==> src/rtl/control_unit_mc_pkg.sv <==
// Shared encodings for the multi-cycle main decoder: opcodes, ALU op codes, FSM states.
package control_unit_mc_pkg;

    localparam logic [6:0] OP_ALU_R = 7'b0110011;
    localparam logic [6:0] OP_ALU_I = 7'b0010011;
    localparam logic [6:0] OP_BEQ   = 7'b1100011;
    localparam logic [6:0] OP_JAL   = 7'b1101111;
    localparam logic [6:0] OP_LOAD  = 7'b0000011;
    localparam logic [6:0] OP_STORE = 7'b0100011;

    localparam logic [6:0] F7_MULDIV = 7'b0000001;

    localparam logic [2:0] ALU_ADD    = 3'b000;
    localparam logic [2:0] ALU_SUB    = 3'b001;
    localparam logic [2:0] ALU_R_TYPE = 3'b010;
    localparam logic [2:0] ALU_MUL    = 3'b011;

    typedef enum logic [1:0] {
        ST_DECODE   = 2'd0,
        ST_MUL_WAIT = 2'd1,
        ST_MUL_WB   = 2'd2
    } state_t;

    function automatic logic is_mul(input logic [6:0] op, input logic [6:0] f7);
        return (op == OP_ALU_R) && (f7 == F7_MULDIV);
    endfunction

endpackage

==> src/rtl/cu_mul_timer.sv <==
// Loadable down-counter timing the fixed multiplier latency; 'last' marks the final wait cycle.
module cu_mul_timer #(
    parameter int MUL_CYCLES = 4,
    localparam int CW = $clog2(MUL_CYCLES + 1)
) (
    input  logic clk,
    input  logic arst_n,
    input  logic load,
    input  logic en,
    output logic last
);

    logic [CW-1:0] cnt;

    always_ff @(posedge clk or negedge arst_n) begin
        if (!arst_n) begin
            cnt <= '0;
        end else if (load) begin
            cnt <= CW'(MUL_CYCLES);
        end else if (en && (cnt != '0)) begin
            cnt <= cnt - 1'b1;
        end
    end

    assign last = (cnt == CW'(1));

endmodule

==> src/rtl/control_unit_mc.sv <==
// Main decoder with stall-based sequencing of multi-cycle MUL ops (DECODE -> MUL_WAIT -> MUL_WB).
module control_unit_mc
    import control_unit_mc_pkg::*;
#(
    parameter int MUL_CYCLES = 4,
    parameter bit USE_DONE   = 1'b0,
    parameter int ALU_OP_W   = 3
) (
    input  logic                clk,
    input  logic                arst_n,
    input  logic                instr_valid,
    input  logic [6:0]          opcode,
    input  logic [2:0]          funct3,
    input  logic [6:0]          funct7,
    input  logic                flush,
    input  logic                mul_done,
    output logic [ALU_OP_W-1:0] alu_op,
    output logic                alu_src,
    output logic                mem_2_reg,
    output logic                mem_read,
    output logic                mem_write,
    output logic                branch,
    output logic                jump,
    output logic                reg_write,
    output logic                mul_start,
    output logic                stall,
    output logic [2:0]          mul_op
);

    state_t state, state_nxt;
    logic   launch;
    logic   timer_last;
    logic   wait_over;

    assign launch    = (state == ST_DECODE) && instr_valid && !flush && is_mul(opcode, funct7);
    assign wait_over = USE_DONE ? mul_done : timer_last;

    cu_mul_timer #(.MUL_CYCLES(MUL_CYCLES)) u_timer (
        .clk    (clk),
        .arst_n (arst_n),
        .load   (launch),
        .en     ((state == ST_MUL_WAIT) && !USE_DONE),
        .last   (timer_last)
    );

    always_ff @(posedge clk or negedge arst_n) begin
        if (!arst_n) begin
            state  <= ST_DECODE;
            mul_op <= 3'b000;
        end else begin
            state <= state_nxt;
            if (launch) begin
                mul_op <= funct3;
            end
        end
    end

    // flush wins over mul_done / counter expiry so a killed MUL never writes back
    always_comb begin
        state_nxt = state;
        case (state)
            ST_DECODE:   if (launch) state_nxt = ST_MUL_WAIT;
            ST_MUL_WAIT: begin
                if (flush)          state_nxt = ST_DECODE;
                else if (wait_over) state_nxt = ST_MUL_WB;
            end
            ST_MUL_WB:   state_nxt = ST_DECODE;
            default:     state_nxt = ST_DECODE;
        endcase
    end

    always_comb begin
        alu_op    = '0;
        alu_src   = 1'b0;
        mem_2_reg = 1'b0;
        mem_read  = 1'b0;
        mem_write = 1'b0;
        branch    = 1'b0;
        jump      = 1'b0;
        reg_write = 1'b0;
        mul_start = 1'b0;
        stall     = 1'b0;
        if (arst_n) begin
            case (state)
                ST_DECODE: begin
                    if (launch) begin
                        alu_op    = ALU_OP_W'(ALU_MUL);
                        mul_start = 1'b1;
                        stall     = 1'b1;
                    end else if (instr_valid && !flush) begin
                        case (opcode)
                            OP_ALU_R: begin
                                alu_op    = ALU_OP_W'(ALU_R_TYPE);
                                reg_write = 1'b1;
                            end
                            OP_ALU_I: begin
                                alu_op    = ALU_OP_W'(ALU_ADD);
                                alu_src   = 1'b1;
                                reg_write = 1'b1;
                            end
                            OP_BEQ: begin
                                alu_op = ALU_OP_W'(ALU_SUB);
                                branch = 1'b1;
                            end
                            OP_JAL: begin
                                jump      = 1'b1;
                                reg_write = 1'b1;
                            end
                            OP_LOAD: begin
                                alu_op    = ALU_OP_W'(ALU_ADD);
                                alu_src   = 1'b1;
                                mem_read  = 1'b1;
                                mem_2_reg = 1'b1;
                                reg_write = 1'b1;
                            end
                            OP_STORE: begin
                                alu_op    = ALU_OP_W'(ALU_ADD);
                                alu_src   = 1'b1;
                                mem_write = 1'b1;
                            end
                            default: ;
                        endcase
                    end
                end
                ST_MUL_WAIT: begin
                    alu_op = ALU_OP_W'(ALU_MUL);
                    stall  = 1'b1;
                end
                ST_MUL_WB: begin
                    alu_op    = ALU_OP_W'(ALU_MUL);
                    reg_write = !flush;
                end
                default: ;
            endcase
        end
    end

endmodule

==> config.mk <==
export PLATFORM = ihp-sg13g2
export DESIGN_NAME = control_unit_mc
export DESIGN_NICKNAME = d
export VERILOG_FILES = /design/src/rtl/control_unit_mc_pkg.sv /design/src/rtl/cu_mul_timer.sv /design/src/rtl/control_unit_mc.sv
export SDC_FILE = /design/constraint.sdc
export NUM_CORES = 1
export LEC_CHECK = 0
export BUFFER_PORTS_ARGS = -buffer_cell sg13g2_buf_2
export CORE_AREA = 18 18 81 84
export DETAILED_ROUTE_END_ITERATION = 8
export DIE_AREA = 0 0 99 102
export SLEW_MARGIN = 0
export SYNTH_ARGS = -nofsm -noshare
export SYNTH_HDL_FRONTEND = slang
export SYNTH_SLANG_ARGS = --single-unit
export TNS_END_PERCENT = 100
==> constraint.sdc <==
create_clock -name clk -period 0.9 [get_ports clk]
set_input_delay 0.045 -clock clk [delete_from_list [all_inputs] [get_ports clk]]
set_output_delay 0.045 -clock clk [all_outputs]
set_load 0.03 [all_outputs]
==> impl_metrics.tcl, run 1 <==
set metrics [dict create \
    status "finished with violations" \
    failed_checks "negative setup slack" \
    internal_power_mw 0.580 \
    avgSynthCellArea_um2 14.3 \
    worst_pin_slew_ps 215 \
    setup_viol 18 \
    hold-worst-slack_ps 85.5 \
    clock-sinks 8 \
    core_um2 4010 \
    synthTopCellsByArea "dfrbpq_1 38%, nand2_1 5.6%, mux2_1 5.3%" \
    nets 154 \
    switching_share_pct 16.3 \
    drive_gt1_share_pct 42.0 \
    tns_ps -3700 \
    cp_slowest_cell "dfrbpq_2" \
    ys_seq_area_share_pct 38.0 \
    place_congestion 0.512 \
    clk_pin_slew_ps 50 \
    dieArea_um2 10100 \
    reg2regPathDepth 6 \
    grt_pass1_vias 694 \
    hp-start "funct3[0]" \
    synthTopCellsByCount "8 x dfrbpq_1, 8 x nand2_1, 7 x nor2_1, 5 x a21oi_1" \
    crit_path_end "mem_2_reg" \
    syn-num-nets 94 \
    worst-path-max-fanout 3 \
    grt_max_degree 9 \
    grt_pass1_wl_um 4490 \
    antenna_found_initial 0 \
    cts_tree "built" \
    synth_top_area_share_pct 38.0 \
    die_height_um 102 \
    worst_slack_ps -262 \
    max_freq_ghz 0.860 \
    area_growth_syn_to_layout_pct 63.7 \
    grt_overflow 0 \
    critPathArrivalTime_ps 1120 \
    portBuffers 34 \
    power_leakage_nw 155 \
    nFillCells 263 \
    dpl-instance-area_um2 1460 \
    path_class "register to primary output" \
    tapCellCount 0 \
    r2r-end "mul_op[2]$_DFFE_PN0P_" \
    numCtsBuffers 3 \
    crit_buf_inv 2 \
    pwr-share-clk_pct 21.3 \
    worstHoldPathType "input pin to register" \
    io_pins 37 \
    crit_chain "or2_1, buf_2, nor4_2, nand2_2, nor3_2, buf_8" \
    slew_headroom_pct 91.4 \
    cp_top_family "simple AND/OR/NAND/NOR gates" \
    finalClockSkew_ps 0.736 \
    end_kind "primary output" \
    cts_max_level 1 \
    synthCells 72 \
    rows 17 \
    yosys.area.top_type "dfrbpq_1" \
    rsz0062_at_grt "yes" \
    min_period_ps 1160 \
    fin_crit_sh_pct 129 \
    ys_warn_count 1 \
    final_area_um2 1690 \
    dr_total_vias 707 \
    route.detailed.drc 0 \
    start_util_pct 25.7 \
    dp_hpwl_um 2430 \
    crit_path_start_kind "register" \
    final_hold_viol_count 0 \
    crit_cells 6 \
    ant_nets 0 \
    routed_wl_um 2920 \
    p_comb_share_pct 12.3 \
    setup.worst_path.start "state[0]$_DFFE_PN0P_" \
    synth_flop_cell "dfrbpq_1" \
    pre_cts_slack_ps -110 \
    reg2reg_from "state[1]$_DFFE_PN0P_" \
    r2r_setup_slack_ps -240 \
    synth_area_um2 1030 \
    cap_violations 0 \
    dr.first_iter.drc_count 37 \
    grt_use_total_pct 3.99 \
    vdd_ir_drop_max_uv 1250 \
    power.switching_mw 0.113 \
    wl_per_cell_um 22.3 \
    required_ps 850 \
    synth_cell_type_count 25 \
    drt_pre_antenna_iters 4 \
    power_density_nw_per_um2 411 \
    hold_buffers 0 \
    root_buffer "buf_2" \
    fp.dieW_um 99 \
    num_antenna_cells 0 \
    seqPwrFrac_pct 66.4 \
    drv_fanout 0 \
    slowest_delay_ps 190 \
    cts_buffer_depth 2 \
    via_per_inst 5.40 \
    slew_violations 0 \
    insertion_delay_ps 140 \
    ys_ff_latch 8 \
]
## power groups by stage
stage / logic (mW) / registers, mW / clock network (mW)
after floorplan: 0.0257 / 0.467 / 0
after global placement: 0.0754 / 0.466 / 0
after detailed placement: 0.0777 / 0.466 / 0
after CTS: 0.0824 / 0.460 / 0.152
after global routing: 0.0923 / 0.459 / 0.166
final: 0.0854 / 0.460 / 0.148
## cell families (layout without fill, tap and decap cells)
logic type	count (synthesis)	after routing	share of synthesized area [%]
AO/OA/AOI/OAI	10	10	9.68
XOR/XNOR	1	1	1.41
buffers and inverters	6	65	5.28
flip-flops	8	8	38.0
multiplexers	3	3	5.28
other	1	1	0.704
AND/OR/NAND/NOR	43	43	39.6
## state kept, by name (all words and copies together) (netlist names)
signal	cells
mul_op	3
state	2
u_timer.cnt	3
## placed cells by master, fill, tap and decap left out
master / Yosys / routed
and2_1: 3 / 3
a221oi_1: 1 / 1
nor4_1: 4 / 2
or2_1: 3 / 3
buf_2: 0 / 34
buf_4: 0 / 1
dfrbpq_2: 0 / 1
a21oi_2: 0 / 3
nor2b_1: 1 / 1
nor2_2: 0 / 1
and3_1: 2 / 1
nor3_2: 1 / 3
and3_2: 0 / 1
buf_8: 1 / 7
or3_1: 2 / 2
dfrbpq_1: 8 / 7
buf_1: 2 / 20
nand2_2: 0 / 1
o21ai_1: 3 / 3
tielo: 1 / 1
nor3_1: 4 / 2
nand3_1: 3 / 3
nand2b_1: 3 / 3
mux2_1: 3 / 3
nand2_1: 8 / 7
inv_1: 3 / 3
nand3b_1: 1 / 1
nor4_2: 1 / 3
xor2_1: 1 / 1
a21oi_1: 5 / 2
nor2_1: 7 / 6
a21o_1: 1 / 1
## worst min path at each step
stage                            end  cells after the start
5_1_grt        mul_op[1]$_DFFE_PN0P_                      2
3_3_place_gp   mul_op[2]$_DFFE_PN0P_                      2
2_1_floorplan   state[1]$_DFFE_PN0P_                      1
4_1_cts        mul_op[0]$_DFFE_PN0P_                      2
6_report       mul_op[0]$_DFFE_PN0P_                      2
3_5_place_dp   mul_op[0]$_DFFE_PN0P_                      2
## cell type report
class	count	area, µm²	area share, %
clock buffers	4	34.5	2.04
multi-input cells	57	637	37.7
tie cells	1	7.26	0.430
inverters	3	16.3	0.968
repair buffers	58	599	35.5
flip-flops and latches	8	394	23.3
## routing by layer
layer / wire length [µm] / share of wire (%) / vias up / global-route usage [%]
Metal2: 1820 / 62 / 318 / 11.3
Metal5: 0 / 0 / - / 0
Metal3: 1030 / 35 / 16 / 5.28
Metal4: 65 / 2.2 / 0 / 0
Metal1: - / - / 373 / -
## per-stage QoR
stage	total power [mW]	util (%)	cells
6_report	0.693	42.1	131
5_1_grt	0.718	42.1	131
4_1_cts	0.694	41.3	128
3_5_place_dp	0.544	36.5	119
3_3_place_gp	0.542	36.5	119
2_1_floorplan	0.492	-	72
## what timing repair did
action,4_1_cts,5_1_grt
gates resized for setup,17,2
endpoints found under the setup margin,18,18
setup buffers,5,3
pin swaps,11,5
(Power assumes the default switching activity.)
==> run 2, diff against run 1 <==
MAX_ROUTING_LAYER = Metal4   (was not set)
==> run 2 against run 1 <==
The run still ends with negative setup slack unresolved. Register-to-register slack barely moved. Sequential power barely moved. Clock-buffer cell count did not move. Largest cell class unchanged.
==> impl_metrics.tcl, run 2 (synthesis gave the netlist of run 1 again) <==
set metrics [dict create \
    portBuffers 34 \
    final_hold_viol_count 0 \
    num_antenna_cells 0 \
    critPathArrivalTime_ps 1120 \
    route.detailed.drc 0 \
    antenna_found_initial 0 \
    slew_headroom_pct 91.5 \
    cts_buffer_depth 2 \
    start_util_pct 25.7 \
    rows 17 \
    status "finished with violations" \
    place_congestion 0.638 \
    largestRegisters "mul_op x3, u_timer.cnt x3, state x2" \
    layout_common_cells "34 x buf_2, 20 x buf_1, 7 x nand2_1, 7 x dfrbpq_1, 7 x buf_8" \
    worst-path-max-fanout 3 \
    instances_no_fill 131 \
    worst_pin_slew_ps 213 \
    cts_tree "built" \
    grt_max_degree 9 \
    nets 154 \
    place_inst 119 \
    end_kind "primary output" \
    fp.dieW_um 99 \
    dp_hpwl_um 2430 \
    slew_violations 0 \
    hold-worst-slack_ps 85.5 \
    ant_nets 0 \
    drive_gt1_share_pct 42.0 \
    grt_use_total_pct 5.53 \
    via_per_inst 5.26 \
    core_um2 4010 \
    setup_viol 18 \
    grt_pass1_wl_um 4510 \
    insertion_delay_ps 140 \
    vdd_ir_drop_max_uv 1250 \
    crit_chain "or2_1, buf_2, nor4_2, nand2_2, nor3_2, buf_8" \
    cts_max_level 1 \
    io_pins 37 \
    power_density_nw_per_um2 410 \
    drv_fanout 0 \
    routed_wl_um 2930 \
    required_ps 850 \
    max_freq_ghz 0.861 \
    tapCellCount 0 \
    reg2reg_from "state[1]$_DFFE_PN0P_" \
    clk_pin_slew_ps 50 \
    worst_slack_ps -261 \
    fin_crit_sh_pct 129 \
    area_growth_syn_to_layout_pct 63.7 \
    wl_per_cell_um 22.4 \
    worstHoldPathType "input pin to register" \
    reg2regPathDepth 6 \
    final_area_um2 1690 \
    finalClockSkew_ps 1.64 \
    whs_endpoint "mul_op[0]$_DFFE_PN0P_" \
    nFillCells 263 \
    grt_pass1_vias 698 \
    final_common_cell "buf_2" \
    pre_cts_slack_ps -110 \
    dieArea_um2 10100 \
    cp_slowest_cell "dfrbpq_2" \
    grt_overflow 0 \
    p_total_mw 0.692 \
    r2r_setup_slack_ps -240 \
    hp-start "funct3[0]" \
    rsz0062_at_grt "yes" \
    min_period_ps 1160 \
    failed_checks "negative setup slack" \
    dpl-instance-area_um2 1460 \
    cap_violations 0 \
    die_height_um 102 \
    root_buffer "buf_2" \
    r2r-end "mul_op[2]$_DFFE_PN0P_" \
    holdPathStages 2 \
    dr_total_vias 689 \
    clock-sinks 8 \
    path_class "register to primary output" \
    crit_path_start_kind "register" \
    slowest_delay_ps 190 \
    dr.first_iter.drc_count 32 \
    drt_pre_antenna_iters 4 \
    power_leakage_nw 155 \
    numCtsBuffers 3 \
]
[run 2: cell counts in the layout (fill, tap and decap cells not counted)]
Identical to the previous run, type by type.
[run 2: per-layer routing]
metal / global-route usage (%) / routed length [µm] / up-vias / share of wire (%)
Metal1: - / - / 373 / -
Metal4: 0 / 50 / 0 / 1.7
Metal5: - / 0 / - / 0
Metal3: 5.28 / 1020 / 7 / 35
Metal2: 11.4 / 1860 / 309 / 63
[run 2: worst max path at each step]
stage / slack (ps) / from / endpoint / cells after the start
final: -260 / state[0]$_DFFE_PN0P_ / mem_2_reg / 6
after global routing: -370 / state[1]$_DFFE_PN0P_ / alu_op[0] / 7
after CTS: -200 / state[0]$_DFFE_PN0P_ / jump / 7
after detailed placement: -110 / state[0]$_DFFE_PN0P_ / mul_op[2]$_DFFE_PN0P_ / 4
after global placement: -70 / state[0]$_DFFE_PN0P_ / mul_op[1]$_DFFE_PN0P_ / 4
after floorplan: -130 / state[0]$_DFFE_PN0P_ / mem_read / 5
[run 2: power breakdown]
part	switching, mW	internal (mW)	total [mW]
clock	0.0684	0.0781	0.147
sequential	0.000179	0.460	0.460
combinational	0.0438	0.0416	0.0855
[run 2: per-stage QoR]
| stage | setup TNS, ps | utilization (%) |
|---|---|---|
| floorplan | -386 | - |
| global placement | -747 | 36.5 |
| detailed placement | -1060 | 36.5 |
| CTS | -2590 | 41.3 |
| global route | -5300 | 42.1 |
| finish | -3730 | 42.1 |
[run 2: worst max-delay path, delay by kind of cell (launching register included)]
family / cells / cell delay (ps)
DFF: 1 / 190
and+or+nand+nor: 4 / 570
buffers and inverters: 2 / 210
[run 2: cell type report]
cell class / count / area (µm²) / area share (%)
clock buffer: 4 / 34.5 / 2.04
inverter: 3 / 16.3 / 0.968
multi-input combinational: 57 / 637 / 37.7
sequential: 8 / 394 / 23.3
tie: 1 / 7.26 / 0.430
timing repair buffer: 58 / 599 / 35.5
[run 2: repair_timing]
action                                  4_1_cts  5_1_grt
resized for setup                            17        2
hold buffers                                  0        0
hold endpoints to repair                      0        0
setup buffers                                 5        3
pin swaps                                    11        5
endpoints found under the setup margin       18       18
==> run 3, diff against run 2 <==
CTS_BUF_LIST = sg13g2_buf_8   (was not set)
SETUP_SLACK_MARGIN = 0.1   (was not set)
==> run 3 against run 2 <==
The run still ends with negative setup slack unresolved. Power is 30% higher. Sequential power barely moved. Combinational power decreased by 4.4%. Worst hold slack improved by 26 ps.
==> impl_metrics.tcl, run 3 (synthesis gave the netlist of run 1 again) <==
set metrics [dict create \
    largestRegisters "mul_op x3, u_timer.cnt x3, state x2" \
    slew_headroom_pct 91.6 \
    vdd_ir_drop_max_uv 2530 \
    slowest_delay_ps 200 \
    root_buffer "buf_8" \
    required_ps 850 \
    antenna_found_initial 0 \
    rows 17 \
    area_growth_syn_to_layout_pct 67.8 \
    rsz0062_at_grt "yes" \
    dr.first_iter.drc_count 48 \
    slew_violations 0 \
    routed_wl_um 2780 \
    crit_path_start_kind "register" \
    dp_hpwl_um 2310 \
    cts_max_level 1 \
    start_util_pct 25.7 \
    die_height_um 102 \
    end_kind "primary output" \
    grt_pass1_vias 750 \
    drive_gt1_share_pct 44.0 \
    pre_cts_slack_ps -106 \
    route.detailed.drc 0 \
    power.switching_mw 0.146 \
    layout_common_cells "35 x buf_2, 21 x buf_1, 8 x buf_8" \
    cp_slowest_cell "nor4_2" \
    internal_power_mw 0.751 \
    place_congestion 0.557 \
    nFillCells 260 \
    hold_buffers 0 \
    critPathArrivalTime_ps 1070 \
    final_common_cell "buf_2" \
    path_class "register to primary output" \
    num_antenna_cells 0 \
    core_um2 4010 \
    grt_overflow 0 \
    grt_pass1_wl_um 4580 \
    status "finished with violations" \
    power_density_nw_per_um2 519 \
    fin_crit_sh_pct 124 \
    worst-path-max-fanout 3 \
    switching_share_pct 16.2 \
    tapCellCount 0 \
    grt_use_total_pct 5.64 \
    fp.dieW_um 99 \
    worst_pin_slew_ps 212 \
    worst_slack_ps -213 \
    wl_per_cell_um 20.7 \
    cp_top_family "simple AND/OR/NAND/NOR gates" \
    max_freq_ghz 0.898 \
    crit_top_cell "buf_2" \
    insertion_delay_ps 120 \
    cts_tree "built" \
    pwr-share-clk_pct 39.3 \
    power_leakage_nw 153 \
    drv_fanout 0 \
    clock-sinks 8 \
    numCtsBuffers 3 \
    finalClockSkew_ps 0.474 \
    crit_buf_inv 2 \
    instances_no_fill 134 \
    dr_total_vias 663 \
    final_area_um2 1730 \
    setup_viol 18 \
    failed_checks "negative setup slack" \
    cts_buffer_depth 2 \
    ant_nets 0 \
    nets 157 \
    seqPwrFrac_pct 51.6 \
    io_pins 37 \
    via_per_inst 4.95 \
    worstHoldPathType "input pin to async pin" \
    cap_violations 0 \
    grt_max_degree 8 \
    portBuffers 34 \
    p_total_mw 0.897 \
    clk_pin_slew_ps 20 \
    drt_pre_antenna_iters 4 \
    place_inst 122 \
    p_comb_share_pct 9.1 \
    crit_chain "or2_1, buf_2, nor4_2, nand2_2, nor3_1, buf_2" \
    dieArea_um2 10100 \
    final_hold_viol_count 0 \
    dpl-instance-area_um2 1490 \
    tns_ps -2850 \
    min_period_ps 1110 \
]
## run 3: power groups by stage
stage | combinational (mW) | sequential (mW) | clock (mW)
after floorplan | 0.0259 | 0.467 | 0
after global placement | 0.0755 | 0.467 | 0
after detailed placement | 0.0780 | 0.467 | 0
after CTS | 0.0796 | 0.463 | 0.360
after global routing | 0.0901 | 0.463 | 0.373
final | 0.0817 | 0.463 | 0.352
## run 3: repair_timing
| action | 4_1_cts | 5_1_grt |
|---|---|---|
| resized for setup | 14 | 5 |
| setup buffers | 5 | 3 |
| pin swaps | 3 | 6 |
| setup endpoints to repair | 18 | 19 |
## run 3: final timing paths
kind / cells after the start / slack [ps] / start / to
min reg2reg: 1 / 310 / mul_op[0]$_DFFE_PN0P_ / mul_op[0]$_DFFE_PN0P_
min: 1 / 110 / arst_n / mul_op[0]$_DFFE_PN0P_
min in group clk: 2 / 110 / funct3[0] / mul_op[0]$_DFFE_PN0P_
max in group asynchronous: 2 / 530 / arst_n / state[0]$_DFFE_PN0P_
max reg2reg: 8 / -210 / state[1]$_DFFE_PN0P_ / u_timer.cnt[2]$_DFFE_PN0P_
max: 6 / -210 / state[0]$_DFFE_PN0P_ / mem_write
## run 3: per-layer routing
metal   up-vias  track usage [%]  routed length, µm
Metal4        0                0                 99
Metal3       14             4.79                868
Metal5        -                -                  0
Metal2      268             12.4               1810
Metal1      381                -                  -
## run 3: cell type report
cell class	count	area, µm²	area share [%]
repair buffers	61	588	34.0
inverters	3	16.3	0.944
multi-input cells	57	646	37.4
clock inverters	1	5.44	0.315
flip-flops and latches	8	396	22.9
tie cells	1	7.26	0.420
clock buffers	3	70.8	4.09
## run 3: per-stage QoR
stage | util, % | hold WS [ps]
floorplan | - | 104
global placement | 37.2 | 231
detailed placement | 37.2 | 237
CTS | 42.1 | 109
global route | 43.1 | 114
finish | 43.1 | 112
